`config.mk`:
```
export PLATFORM = ihp-sg13g2
export DESIGN_NAME = ps2_kbd_rx_flat
export DESIGN_NICKNAME = d
export VERILOG_FILES = /design/src/rtl/ps2_kbd_rx_if.sv /design/src/rtl/ps2_kbd_rx.sv /design/src/flat_wrapper.sv
export SDC_FILE = /design/constraint.sdc
export NUM_CORES = 1
export LEC_CHECK = 0
export BUFFER_PORTS_ARGS = -buffer_cell sg13g2_buf_4
export CAP_MARGIN = 20
export CORE_ASPECT_RATIO = 0.9
export CORE_MARGIN = 20
export CORE_UTILIZATION = 57
export CTS_CLUSTER_SIZE = 4
export DETAILED_ROUTE_END_ITERATION = 12
export HOLD_SLACK_MARGIN = 0.12
export MAX_ROUTING_LAYER = Metal4
export PLACE_DENSITY = 0.81
export SKIP_CTS_REPAIR_TIMING = 1
export SYNTH_ARGS = -nofsm -noshare
export SYNTH_HDL_FRONTEND = slang
export SYNTH_SLANG_ARGS = --single-unit
export TNS_END_PERCENT = 10
```
`constraint.sdc`:
```
create_clock -name clk -period 1.5 [get_ports clk]
set_input_delay 0.45 -clock clk [delete_from_list [all_inputs] [get_ports clk]]
set_output_delay 0.45 -clock clk [all_outputs]
set_load 0.005 [all_outputs]
```
`src/rtl/ps2_kbd_rx_if.sv`:
```
// rtl/ps2_kbd_rx_if.sv - byte-level keyboard code interface between ps2_kbd_rx and its consumer
//
// Signals:
//   code_o   [7:0]  last correctly received scan-code byte
//   strobe_o        one-cycle pulse, code_o newly valid
//   err_o           one-cycle pulse on framing, parity or timeout error
// Modports:
//   master  driven by the receiver
//   slave   sampled by the consumer (no back-pressure)

interface ps2_kbd_rx_if;
    logic [7:0] code_o;
    logic       strobe_o;
    logic       err_o;

    modport master (output code_o, output strobe_o, output err_o);
    modport slave  (input  code_o, input  strobe_o, input  err_o);
endinterface

```
`src/rtl/ps2_kbd_rx.sv`:
```
// rtl/ps2_kbd_rx.sv - PS/2 device-to-host frame receiver with deglitching and error detection
//
// Ports:
//   clk         system clock, all logic on its rising edge
//   reset_i     synchronous active-low reset
//   ps2_clk_i   raw PS/2 clock pin (asynchronous)
//   ps2_data_i  raw PS/2 data pin (asynchronous)
//   kbd         ps2_kbd_rx_if.master: code_o / strobe_o / err_o
// Parameters:
//   FREQ_HZ     system clock frequency in Hz
//   FILTER_LEN  consecutive equal samples needed to move the filtered clock (2..16)
//   TIMEOUT_US  maximum gap between falling PS/2 clock edges inside a frame
// Build option:
//   PS2_KBD_RX_TIMEOUT_EN  when defined, builds the inter-edge timeout counter and timeout error

module ps2_kbd_rx #(
    parameter int unsigned FREQ_HZ    = 25_000_000,
    parameter int unsigned FILTER_LEN = 4,
    parameter int unsigned TIMEOUT_US = 200
) (
    input  logic         clk,
    input  logic         reset_i,
    input  logic         ps2_clk_i,
    input  logic         ps2_data_i,
    ps2_kbd_rx_if.master kbd
);

    localparam int unsigned TIMEOUT_CYCLES = FREQ_HZ / 1_000_000 * TIMEOUT_US;

    generate
        if (FILTER_LEN < 2 || FILTER_LEN > 16 || TIMEOUT_CYCLES == 0) begin : g_bad_param
            $error("ps2_kbd_rx: FILTER_LEN must be 2..16 and the timeout must be at least one cycle");
        end
    endgenerate

    // ------------------------------------------------------------------
    // Input conditioning. Everything resets to the idle (high) line level
    // so that leaving reset never looks like a falling edge.
    // ------------------------------------------------------------------
    logic [1:0]            clk_sync;
    logic [1:0]            data_sync;
    logic [FILTER_LEN-1:0] clk_hist;
    logic [FILTER_LEN-1:0] data_hist;
    logic                  fclk;
    logic                  fdata;
    logic                  all_low;
    logic                  all_high;
    logic                  fall;

    assign all_low  = (clk_hist == '0);
    assign all_high = &clk_hist;
    // Data runs through the same number of stages as the clock, so the
    // oldest data tap lines up with the clock sample that completes a fall.
    assign fdata    = data_hist[FILTER_LEN-1];
    // Decoded from the next-state condition rather than a registered copy,
    // so the FSM acts on the same edge that moves fclk low.
    assign fall     = fclk & all_low;

    always_ff @(posedge clk) begin
        if (!reset_i) begin
            clk_sync  <= 2'b11;
            data_sync <= 2'b11;
            clk_hist  <= '1;
            data_hist <= '1;
            fclk      <= 1'b1;
        end else begin
            clk_sync  <= {clk_sync[0], ps2_clk_i};
            data_sync <= {data_sync[0], ps2_data_i};
            clk_hist  <= {clk_hist[FILTER_LEN-2:0], clk_sync[1]};
            data_hist <= {data_hist[FILTER_LEN-2:0], data_sync[1]};
            if (all_low) begin
                fclk <= 1'b0;
            end else if (all_high) begin
                fclk <= 1'b1;
            end
        end
    end

    // ------------------------------------------------------------------
    // Frame FSM with registered outputs.
    // ------------------------------------------------------------------
    typedef enum logic [1:0] {
        IDLE   = 2'd0,
        DATA   = 2'd1,
        PARITY = 2'd2,
        STOP   = 2'd3
    } state_t;

    state_t     state;
    logic [2:0] bitcnt;
    logic [7:0] sr;
    logic       par_ok;

`ifdef PS2_KBD_RX_TIMEOUT_EN
    localparam int unsigned TCNT_W = $clog2(TIMEOUT_CYCLES + 1);
    localparam logic [TCNT_W-1:0] TCNT_MAX = TCNT_W'(TIMEOUT_CYCLES);
    logic [TCNT_W-1:0] tcnt;
`endif

    always_ff @(posedge clk) begin
        if (!reset_i) begin
            state        <= IDLE;
            bitcnt       <= 3'd0;
            sr           <= 8'h00;
            par_ok       <= 1'b0;
            kbd.code_o   <= 8'h00;
            kbd.strobe_o <= 1'b0;
            kbd.err_o    <= 1'b0;
`ifdef PS2_KBD_RX_TIMEOUT_EN
            tcnt         <= '0;
`endif
        end else begin
            kbd.strobe_o <= 1'b0;
            kbd.err_o    <= 1'b0;

`ifdef PS2_KBD_RX_TIMEOUT_EN
            if (fall || state == IDLE) begin
                tcnt <= '0;
            end else if (tcnt != TCNT_MAX) begin
                tcnt <= tcnt + 1'b1;
            end
`endif

            // A fall coinciding with expiry is processed as an edge; the
            // timeout branch below is only reached without a fall.
            if (fall) begin
                unique case (state)
                    IDLE: begin
                        // A high data line on a fall is not a start bit.
                        if (!fdata) begin
                            bitcnt <= 3'd0;
                            sr     <= 8'h00;
                            state  <= DATA;
                        end
                    end
                    DATA: begin
                        sr     <= {fdata, sr[7:1]};
                        bitcnt <= bitcnt + 3'd1;
                        if (bitcnt == 3'd7) begin
                            state <= PARITY;
                        end
                    end
                    PARITY: begin
                        par_ok <= ^{sr, fdata};
                        state  <= STOP;
                    end
                    STOP: begin
                        if (fdata && par_ok) begin
                            kbd.code_o   <= sr;
                            kbd.strobe_o <= 1'b1;
                        end else begin
                            kbd.err_o <= 1'b1;
                        end
                        state <= IDLE;
                    end
                    default: state <= IDLE;
                endcase
            end
`ifdef PS2_KBD_RX_TIMEOUT_EN
            else if (state != IDLE && tcnt == TCNT_MAX) begin
                kbd.err_o <= 1'b1;
                state     <= IDLE;
            end
`endif
        end
    end

endmodule

```
`src/flat_wrapper.sv`:
```
// flat-port wrapper written by rule: the top's interface ports become plain ports
module ps2_kbd_rx_flat 
#(
    parameter int unsigned FREQ_HZ    = 25_000_000,
    parameter int unsigned FILTER_LEN = 4,
    parameter int unsigned TIMEOUT_US = 200
)
  (clk, reset_i, ps2_clk_i, ps2_data_i, kbd_code_o, kbd_strobe_o, kbd_err_o);
  ps2_kbd_rx_if kbd_i ();
  input  logic clk;
  input  logic reset_i;
  input  logic ps2_clk_i;
  input  logic ps2_data_i;
  output wire logic [$bits(kbd_i.code_o)-1:0] kbd_code_o;
  output wire logic [$bits(kbd_i.strobe_o)-1:0] kbd_strobe_o;
  output wire logic [$bits(kbd_i.err_o)-1:0] kbd_err_o;
  assign kbd_code_o = kbd_i.code_o;
  assign kbd_strobe_o = kbd_i.strobe_o;
  assign kbd_err_o = kbd_i.err_o;
  ps2_kbd_rx #(.FREQ_HZ(FREQ_HZ), .FILTER_LEN(FILTER_LEN), .TIMEOUT_US(TIMEOUT_US)) u_core (.clk(clk), .reset_i(reset_i), .ps2_clk_i(ps2_clk_i), .ps2_data_i(ps2_data_i), .kbd(kbd_i));
endmodule
```
==> results of run 1 <==
-- stage by stage --
step,instance area (um^2),hold slack [ns],cells
3_5_place_dp,3370,0.260,191
4_1_cts,3520,0.272,203
3_3_place_gp,3370,0.255,191
6_report,3520,0.269,203
5_1_grt,3520,0.281,203
2_1_floorplan,3180,0.253,175
-- flip-flops by register name, summed over array words and instances (netlist names) --
register	cells
u_core.par_ok	1
u_core.bitcnt	3
u_core.data_hist	4
u_core.state	2
u_core.fclk	1
u_core.sr	8
u_core.clk_sync	2
u_core.clk_hist	4
u_core.data_sync	2
u_core.kbd.err_o	1
u_core.kbd.strobe_o	1
u_core.kbd.code_o	8
-- power breakdown --
group | switching [mW] | internal [mW] | total (mW)
clock | 0.220 | 0.226 | 0.446
combinational | 0.0220 | 0.0164 | 0.0384
sequential | 0.00147 | 1.30 | 1.30
total | 0.244 | 1.54 | 1.78
-- per-layer routing --
metal | wire length, um | track usage
Metal2 | 2500 | 0.155
Metal3 | 1820 | 0.0786
Metal4 | 118 | 0
Metal5 | 0 | -
-- placed cells by master, fill, tap and decap left out --
cell type / count
sg13g2_dfrbpq_1: 37
sg13g2_tiehi: 37
sg13g2_buf_4: 22
sg13g2_nand2b_1: 16
sg13g2_nor2b_1: 14
sg13g2_and2_1: 12
sg13g2_mux2_1: 10
sg13g2_buf_1: 10
sg13g2_a22oi_1: 9
sg13g2_inv_1: 6
sg13g2_xnor2_1: 6
sg13g2_o21ai_1: 5
sg13g2_a21oi_1: 3
sg13g2_nand2_1: 2
sg13g2_and4_1: 2
sg13g2_nand3_1: 2
sg13g2_nand2b_2: 1
sg13g2_or3_2: 1
sg13g2_or4_1: 1
sg13g2_nor2_1: 1
sg13g2_nor3_2: 1
sg13g2_mux2_2: 1
sg13g2_nor3_1: 1
sg13g2_nor4_1: 1
sg13g2_xor2_1: 1
sg13g2_nand3b_1: 1
-- worst max-delay path, cell delays in order, from the launching register on --
cell             delay [ns]
sg13g2_dfrbpq_1        0.19
sg13g2_or3_2           0.21
sg13g2_nor3_2          0.14
sg13g2_and4_1          0.20
sg13g2_buf_1           0.17
sg13g2_mux2_1          0.20
sg13g2_and2_1          0.08
-- final cells by class --
type,instances,area (um^2)
multi-input combinational,91,1020
tie,37,269
sequential,37,1810
clock inverter,3,16.3
timing repair buffer,23,261
clock buffer,9,131
inverter,3,16.3
fill,211,1290
-- kinds of logic after synthesis --
kind of cell | after synthesis | synth area share
buffers and inverters | 10 | 0.0292
AOI/OAI and AO/OA | 17 | 0.0583
DFF | 37 | 0.621
xor gates and xnor gates | 7 | 0.0348
and+or+nand+nor | 56 | 0.186
other | 1 | 0.00248
muxes | 11 | 0.0690
-- path summary, 6_finish.rpt --
path | start | end | slack (ns) | cells past startpoint
worst max-delay path | u_core.clk_hist[2] | u_core.kbd.code_o[2] | 0.19 | 6
worst min-delay path | u_core.clk_sync[1] | u_core.clk_hist[0] | 0.27 | 1
worst max register to register | u_core.clk_hist[2] | u_core.kbd.code_o[2] | 0.19 | 6
worst min register to register | u_core.clk_sync[1] | u_core.clk_hist[0] | 0.27 | 1
==> results.sh, run 1 <==
export IMPL_floorplan_io_pins=14
export IMPL_p_leak_nw=99.8
export IMPL_first_global_vias=1143
export IMPL_grt_start_max_net_pins=9
export IMPL_critPathMaxFanout=5
export IMPL_power_density_nw_per_um2=506
export IMPL_die_w_um=115
export IMPL_routabilityCongestion=0.597
export IMPL_buffer_ports_inserted=13
export IMPL_grt_ovfl_total=0
export IMPL_synth_area_per_cell_um2=21.0
export IMPL_setup_slack_placement_ns=0.213
export IMPL_tapcell_inserted=0
export IMPL_cp_required_ns=1.61
export IMPL_route_final_wire_length_mm=4.44
export IMPL_layout_worst_path_cycle_share=0.876
export IMPL_crit_type="reg2reg"
export IMPL_cts_sink_count=37
export IMPL_cts_tree="built"
export IMPL_post_dp_hpwl_mm=3.34
export IMPL_synth_seq_area_share=0.621
export IMPL_remaining_drc_errors=0
export IMPL_clkSlewWorstSetupHoldPaths_ns=0.04
export IMPL_max_vdd_ir_drop_v=0.00378
export IMPL_worst_slew_pin_transition_ns=0.310
export IMPL_report_final_setup_viol=0
export IMPL_grt_first_pass_wirelength_mm=7.22
export IMPL_crit_path_end_kind="register"
export IMPL_clock_tree_root_driver_cell="sg13g2_buf_4"
export IMPL_maxSlewHeadroom=0.876
export IMPL_drt_vias_per_instance=5.41
export IMPL_cts_root_to_sink_buffers=2
export IMPL_final_layout_size_suffix_gt1_frac=0.128
export IMPL_totalNegativeSetupSlack_ns=0
export IMPL_initial_cell_density_of_the_core=0.607
export IMPL_clock_tree_htree_level_count=3
export IMPL_library_cell_with_the_highest_instance_count_after_synthesis="sg13g2_dfrbpq_1"
export IMPL_postLayoutSetupSlackWorst_ns=0.186
export IMPL_die_height_um=108
export IMPL_detailedRoute_firstIterationViolations=99
export IMPL_final_nets=206
export IMPL_synth_top_area_cell="sg13g2_dfrbpq_1"
export IMPL_post_synth_inst_count=139
export IMPL_synthTopCellsByArea="sg13g2_dfrbpq_1 (62%), sg13g2_mux2_1 (6.2%), sg13g2_nand2b_1 (5.0%)"
export IMPL_area_growth_synth_to_final_pct=20.6
export IMPL_diodes=0
export IMPL_finalHoldViolations=0
export IMPL_global_route_usage_total=0.0780
export IMPL_synth_flop_cell="sg13g2_dfrbpq_1"
export IMPL_wl_per_cell_um=21.9
export IMPL_routed_via_count=1099
export IMPL_postLayoutCoreUtil=0.732
export IMPL_final_max_slew_viol_count=0
export IMPL_core_area_um2=4810
export IMPL_rows=17
export IMPL_worst_ep_arrival_time_ns=1.42
export IMPL_outcome="finished clean"
export IMPL_ant_nets=0
export IMPL_fin_crit_ns=1.31
export IMPL_die_area_um2=12500
export IMPL_hold_class="reg2reg"
export IMPL_clock_skew_final_ns=0.00475
export IMPL_fanout_violations=0
export IMPL_antenna_found_initial=0
export IMPL_post_synth_most_frequent_cells="sg13g2_dfrbpq_1 (37), sg13g2_nand2b_1 (16), sg13g2_nor2b_1 (14)"
export IMPL_cp_start_kind="register"
export IMPL_clock_fmax_mhz=761
export IMPL_syn_area_um2=2920
export IMPL_yosys_cell_types_count=27
export IMPL_synth_seq_cells=37
export IMPL_detailedRoute_firstPassIterationCount=4
export IMPL_worst_skew_pair_late_latency_ns=0.22
export IMPL_synth_largest_type_area_fraction=0.621
export IMPL_cts_made_buffers=9
export IMPL_drv_cap=0
export IMPL_ys_warnings_count=1
export IMPL_unrepaired_setup_endpoints_after_global_routing="no"
export IMPL_post_layout_total_power_mw=1.78
Power figures use the tool's default switching activity.
==> run 2: changes to the inputs <==
--- a/config.mk
+++ b/config.mk
@@ -9,12 +9,12 @@
 export CAP_MARGIN = 20
 export CORE_ASPECT_RATIO = 0.9
 export CORE_MARGIN = 20
-export CORE_UTILIZATION = 57
+export CORE_UTILIZATION = 25
 export CTS_CLUSTER_SIZE = 4
 export DETAILED_ROUTE_END_ITERATION = 12
 export HOLD_SLACK_MARGIN = 0.12
 export MAX_ROUTING_LAYER = Metal4
-export PLACE_DENSITY = 0.81
+export PLACE_DENSITY = 0.42
 export SKIP_CTS_REPAIR_TIMING = 1
 export SYNTH_ARGS = -nofsm -noshare
 export SYNTH_HDL_FRONTEND = slang
==> results.sh, run 2 (synthesis results as in run 1) <==
export IMPL_top_flop_regs="u_core.kbd.code_o (8), u_core.sr (8)"
export IMPL_p_leak_nw=492
export IMPL_crit_type="reg2reg"
export IMPL_p_sw_frac=0.136
export IMPL_grt_start_max_net_pins=9
export IMPL_cp_start_kind="register"
export IMPL_unrepaired_setup_endpoints_after_global_routing="no"
export IMPL_clock_skew_final_ns=0.00456
export IMPL_final_layout_size_suffix_gt1_frac=0.128
export IMPL_route_final_wire_length_mm=4.17
export IMPL_r2r_worst_path_cells=6
export IMPL_worst_r2r_startpoint="u_core.clk_hist[1]"
export IMPL_first_global_vias=1128
export IMPL_hold_class="reg2reg"
export IMPL_report_final_setup_viol=0
export IMPL_cts_tree="built"
export IMPL_busiest_layer="Metal2"
export IMPL_rows=26
export IMPL_power_net_switching_uw=243
export IMPL_metal2_demand_to_capacity_share_in_global_routing=0.0706
export IMPL_tapcell_inserted=0
export IMPL_crit_reg2reg_capture="u_core.kbd.code_o[4]"
export IMPL_die_area_um2=21900
export IMPL_buffer_ports_inserted=13
export IMPL_critPathMaxFanout=5
export IMPL_drv_cap=0
export IMPL_routed_via_count=1007
export IMPL_placed_cell_area_um2=3370
export IMPL_final_nets=206
export IMPL_power_clock_fraction=0.251
export IMPL_post_route_design_area_um2=3520
export IMPL_worst_ep_arrival_time_ns=1.44
export IMPL_outcome="finished clean"
export IMPL_cts_sink_count=37
export IMPL_worst_slew_pin_transition_ns=0.304
export IMPL_fanout_violations=0
export IMPL_antenna_found_initial=0
export IMPL_post_dp_hpwl_mm=3.19
export IMPL_worst_skew_pair_late_latency_ns=0.23
export IMPL_grt_first_pass_wirelength_mm=6.96
export IMPL_core_area_um2=11200
export IMPL_layout_worst_path_cycle_share=0.879
export IMPL_worst_r2r_setup_slack_ns=0.18
export IMPL_drt_vias_per_instance=4.96
export IMPL_fin_crit_ns=1.32
export IMPL_clock_tree_htree_level_count=3
export IMPL_wl_per_cell_um=20.6
export IMPL_crit_path_end_kind="register"
export IMPL_diodes=0
export IMPL_totalNegativeSetupSlack_ns=0
export IMPL_layout_common_cells="sg13g2_dfrbpq_1 (37), sg13g2_tiehi (37), sg13g2_buf_4 (22)"
export IMPL_clock_tree_root_driver_cell="sg13g2_buf_4"
export IMPL_initial_cell_density_of_the_core=0.261
export IMPL_grt_ovfl_total=0
export IMPL_postLayoutSetupSlackWorst_ns=0.182
export IMPL_maxSlewHeadroom=0.879
export IMPL_detailedRoute_firstIterationViolations=26
export IMPL_detailedRoute_firstPassIterationCount=4
export IMPL_die_w_um=154
export IMPL_grt_util_metal3=0.0522
export IMPL_power_share_combinational=0.021
export IMPL_sequentialPowerShare=0.729
export IMPL_final_max_slew_viol_count=0
export IMPL_global_route_usage_total=0.0421
export IMPL_max_vdd_ir_drop_v=0.00455
export IMPL_die_height_um=143
export IMPL_cellInternalPower_mw=1.54
export IMPL_cts_root_to_sink_buffers=2
export IMPL_clock_fmax_mhz=759
export IMPL_post_layout_total_power_mw=1.78
export IMPL_hold_path_depth=1
export IMPL_power_density_nw_per_um2=506
export IMPL_finalHoldViolations=0
export IMPL_cts_made_buffers=9
export IMPL_globalRoutemetal4Util=0
export IMPL_floorplan_io_pins=14
export IMPL_setup_slack_placement_ns=0.191
export IMPL_ant_nets=0
export IMPL_routabilityCongestion=0.577
export IMPL_clkSlewWorstSetupHoldPaths_ns=0.04
export IMPL_hold_path_endpoint="u_core.data_hist[0]"
export IMPL_remaining_drc_errors=0
export IMPL_area_growth_synth_to_final_pct=20.6
export IMPL_cp_required_ns=1.62
export IMPL_hold_start="u_core.data_sync[1]"
==> run 2: through the flow <==
| stage | util | hold WS, ns | std cells |
|---|---|---|---|
| 2_1_floorplan | - | 0.253 | 175 |
| 6_report | 0.315 | 0.266 | 203 |
| 5_1_grt | 0.315 | 0.284 | 203 |
| 4_1_cts | 0.315 | 0.266 | 203 |
| 3_5_place_dp | 0.302 | 0.255 | 191 |
| 3_3_place_gp | 0.302 | 0.255 | 191 |
==> run 2: how the worst max path moves through the flow <==
stage                             startpoint                   end  slack (ns)  depth (start not counted)
after floorplan           u_core.clk_hist[1]  u_core.kbd.code_o[4]        0.38                          6
after global placement    u_core.clk_hist[1]  u_core.kbd.code_o[7]        0.22                          6
after detailed placement  u_core.clk_hist[1]  u_core.kbd.code_o[7]        0.19                          6
after CTS                 u_core.clk_hist[1]  u_core.kbd.code_o[7]        0.17                          6
after global routing      u_core.clk_hist[1]  u_core.kbd.code_o[4]        0.10                          6
final                     u_core.clk_hist[1]  u_core.kbd.code_o[4]        0.18                          6
==> run 2: cell type report <==
cell class                 instances  area (um^2)
tie                               37          269
inverter                           3         16.3
timing repair buffer              23          261
multi-input combinational         91         1020
sequential                        37         1810
clock inverter                     3         16.3
fill                             745         7660
clock buffer                       9          131
==> run 2: worst max-delay path, stage by stage, from the launching register on <==
cell and delay [ns]:
sg13g2_dfrbpq_1 0.19, sg13g2_or3_2 0.22, sg13g2_nor3_2 0.14, sg13g2_and4_1 0.22
sg13g2_buf_1 0.17, sg13g2_mux2_1 0.20, sg13g2_and2_1 0.07
==> run 2: per-layer routing <==
metal | routed length [um] | share of wire | vias to the layer above
Metal1 | - | - | 591
Metal5 | 0 | 0 | -
Metal3 | 1890 | 0.45 | 6
Metal2 | 2240 | 0.54 | 410
Metal4 | 37 | 0.0089 | 0
==> run 2: power groups by stage <==
stage	clock, mW	sequential, mW	combinational [mW]
4_1_cts	0.470	1.30	0.0367
3_5_place_dp	0	1.31	0.0366
5_1_grt	0.507	1.30	0.0437
3_3_place_gp	0	1.31	0.0360
6_report	0.447	1.30	0.0369
2_1_floorplan	0	1.31	0.0272
==> run 3: changes to the inputs <==
--- a/config.mk
+++ b/config.mk
@@ -9,12 +9,12 @@
 export CAP_MARGIN = 20
 export CORE_ASPECT_RATIO = 0.9
 export CORE_MARGIN = 20
-export CORE_UTILIZATION = 25
+export CORE_UTILIZATION = 45
 export CTS_CLUSTER_SIZE = 4
 export DETAILED_ROUTE_END_ITERATION = 12
 export HOLD_SLACK_MARGIN = 0.12
 export MAX_ROUTING_LAYER = Metal4
-export PLACE_DENSITY = 0.42
+export PLACE_DENSITY = 0.66
 export SKIP_CTS_REPAIR_TIMING = 1
 export SYNTH_ARGS = -nofsm -noshare
 export SYNTH_HDL_FRONTEND = slang
==> results.sh, run 3 (synthesis results as in run 1) <==
export IMPL_wl_metal3_mm=1.60
export IMPL_grt_ovfl_total=0
export IMPL_sequential_cell_area_um2=1810
export IMPL_cts_made_buffers=9
export IMPL_detailedRoute_firstIterationViolations=12
export IMPL_die_area_um2=14500
export IMPL_final_cells=201
export IMPL_grt_start_max_net_pins=9
export IMPL_fin_crit_ns=1.32
export IMPL_dp_cells=189
export IMPL_report_final_setup_viol=0
export IMPL_floorplan_io_pins=14
export IMPL_worst_slew_pin_transition_ns=0.267
export IMPL_worst_path_max_delay_cell="sg13g2_or3_2"
export IMPL_path_delay_family="simple AND/OR/NAND/NOR gates"
export IMPL_layout_worst_path_cycle_share=0.882
export IMPL_rows=19
export IMPL_final_nets=204
export IMPL_hold_class="reg2reg"
export IMPL_die_height_um=116
export IMPL_num_fill_cells=331
export IMPL_layout_common_cells="sg13g2_dfrbpq_1 (37), sg13g2_tiehi (37), sg13g2_buf_4 (22)"
export IMPL_crit_chain="or3_2, nor3_2, and4_1, buf_2, mux2_1, and2_1"
export IMPL_clock_fmax_mhz=756
export IMPL_fanout_violations=0
export IMPL_critical_path_max_stage_delay_ns=0.22
export IMPL_die_w_um=125
export IMPL_worst_r2r_setup_slack_ns=0.18
export IMPL_p_leak_nw=176
export IMPL_global_route_usage_total=0.0566
export IMPL_diodes=0
export IMPL_routed_via_count=1022
export IMPL_drt_vias_per_instance=5.08
export IMPL_routabilityCongestion=0.594
export IMPL_max_vdd_ir_drop_v=0.00850
export IMPL_outcome="finished clean"
export IMPL_cp_start_kind="register"
export IMPL_metal2Wirelength_mm=2.31
export IMPL_critPathMaxFanout=8
export IMPL_tapcell_inserted=0
export IMPL_initial_cell_density_of_the_core=0.481
export IMPL_final_layout_size_suffix_gt1_frac=0.139
export IMPL_finalHoldViolations=0
export IMPL_core_area_um2=6070
export IMPL_cp_buffers_inverters=1
export IMPL_ant_nets=0
export IMPL_clkSlewWorstSetupHoldPaths_ns=0.04
export IMPL_first_global_vias=1111
export IMPL_remaining_drc_errors=0
export IMPL_crit_type="reg2reg"
export IMPL_drv_cap=0
export IMPL_final_max_slew_viol_count=0
export IMPL_detailedRoute_firstPassIterationCount=4
export IMPL_maxSlewHeadroom=0.893
export IMPL_crit_path_end_kind="register"
export IMPL_multi_input_comb_area_um2=1020
export IMPL_clock_tree_root_driver_cell="sg13g2_buf_4"
export IMPL_grt_first_pass_wirelength_mm=6.45
export IMPL_top_flop_regs="u_core.kbd.code_o (8), u_core.sr (8)"
export IMPL_post_route_design_area_um2=3510
export IMPL_cts_tree="built"
export IMPL_cp_required_ns=1.61
export IMPL_area_growth_synth_to_final_pct=20.2
export IMPL_cts_sink_count=37
export IMPL_worst_ep_arrival_time_ns=1.43
export IMPL_power_density_nw_per_um2=506
export IMPL_route_final_wire_length_mm=3.92
export IMPL_clock_tree_htree_level_count=3
export IMPL_cts_root_to_sink_buffers=2
export IMPL_placed_cell_area_um2=3360
export IMPL_buffer_ports_inserted=13
export IMPL_clock_skew_final_ns=0.00461
export IMPL_antenna_found_initial=0
export IMPL_wl_per_cell_um=19.5
export IMPL_unrepaired_setup_endpoints_after_global_routing="no"
export IMPL_post_dp_hpwl_mm=2.95
export IMPL_totalNegativeSetupSlack_ns=0
export IMPL_metal4_wirelength_um=8
export IMPL_worst_skew_pair_late_latency_ns=0.22
-- run 3: cell count changes in the layout (fill, tap and decap cells not counted) --
cell	delta
sg13g2_buf_1	-4
sg13g2_buf_2	+2
-- run 3: metal layers --
layer   GRT usage  share of wire
Metal4          0         0.0020
Metal3     0.0655           0.41
Metal5          -              0
Metal2      0.102           0.59
-- run 3: power by group --
| group | internal [mW] | switching (mW) |
|---|---|---|
| clock | 0.225 | 0.214 |
| sequential | 1.30 | 0.00155 |
| combinational | 0.0163 | 0.0212 |
| total | 1.54 | 0.237 |
-- run 3: final cells by class --
type | count | share of cell area
Timing Repair Buffer | 21 | 0.0713
Multi-Input combinational cell | 91 | 0.289
Sequential cell | 37 | 0.516
Tie cell | 37 | 0.0765
Clock buffer | 9 | 0.0372
Clock inverter | 3 | 0.00465
Inverter | 3 | 0.00465
-- run 3: path summary, 6_finish.rpt --
check                           from                   end  cells after the start
setup / recovery  u_core.clk_hist[1]  u_core.kbd.code_o[6]                      6
hold / removal    u_core.clk_sync[0]    u_core.clk_sync[1]                      1
setup reg to reg  u_core.clk_hist[1]  u_core.kbd.code_o[6]                      6
hold reg to reg   u_core.clk_sync[0]    u_core.clk_sync[1]                      1
-- run 3: per-stage QoR --
stage                     hold slack, ns  utilization  setup WS, ns  power, mW
after detailed placement           0.259        0.554         0.190       1.35
final                              0.267        0.579         0.178       1.78
after floorplan                    0.253            -         0.383       1.34
after global placement             0.254        0.554         0.234       1.35
after global routing               0.288        0.579        0.0925       1.83
after CTS                          0.270        0.579         0.174       1.79
-- run 3: worst reg2reg max path, stage by stage (launching register included) --
cell and delay (ns):
sg13g2_dfrbpq_1 0.20, sg13g2_or3_2 0.22, sg13g2_nor3_2 0.15, sg13g2_and4_1 0.22
sg13g2_buf_2 0.16, sg13g2_mux2_1 0.19, sg13g2_and2_1 0.08
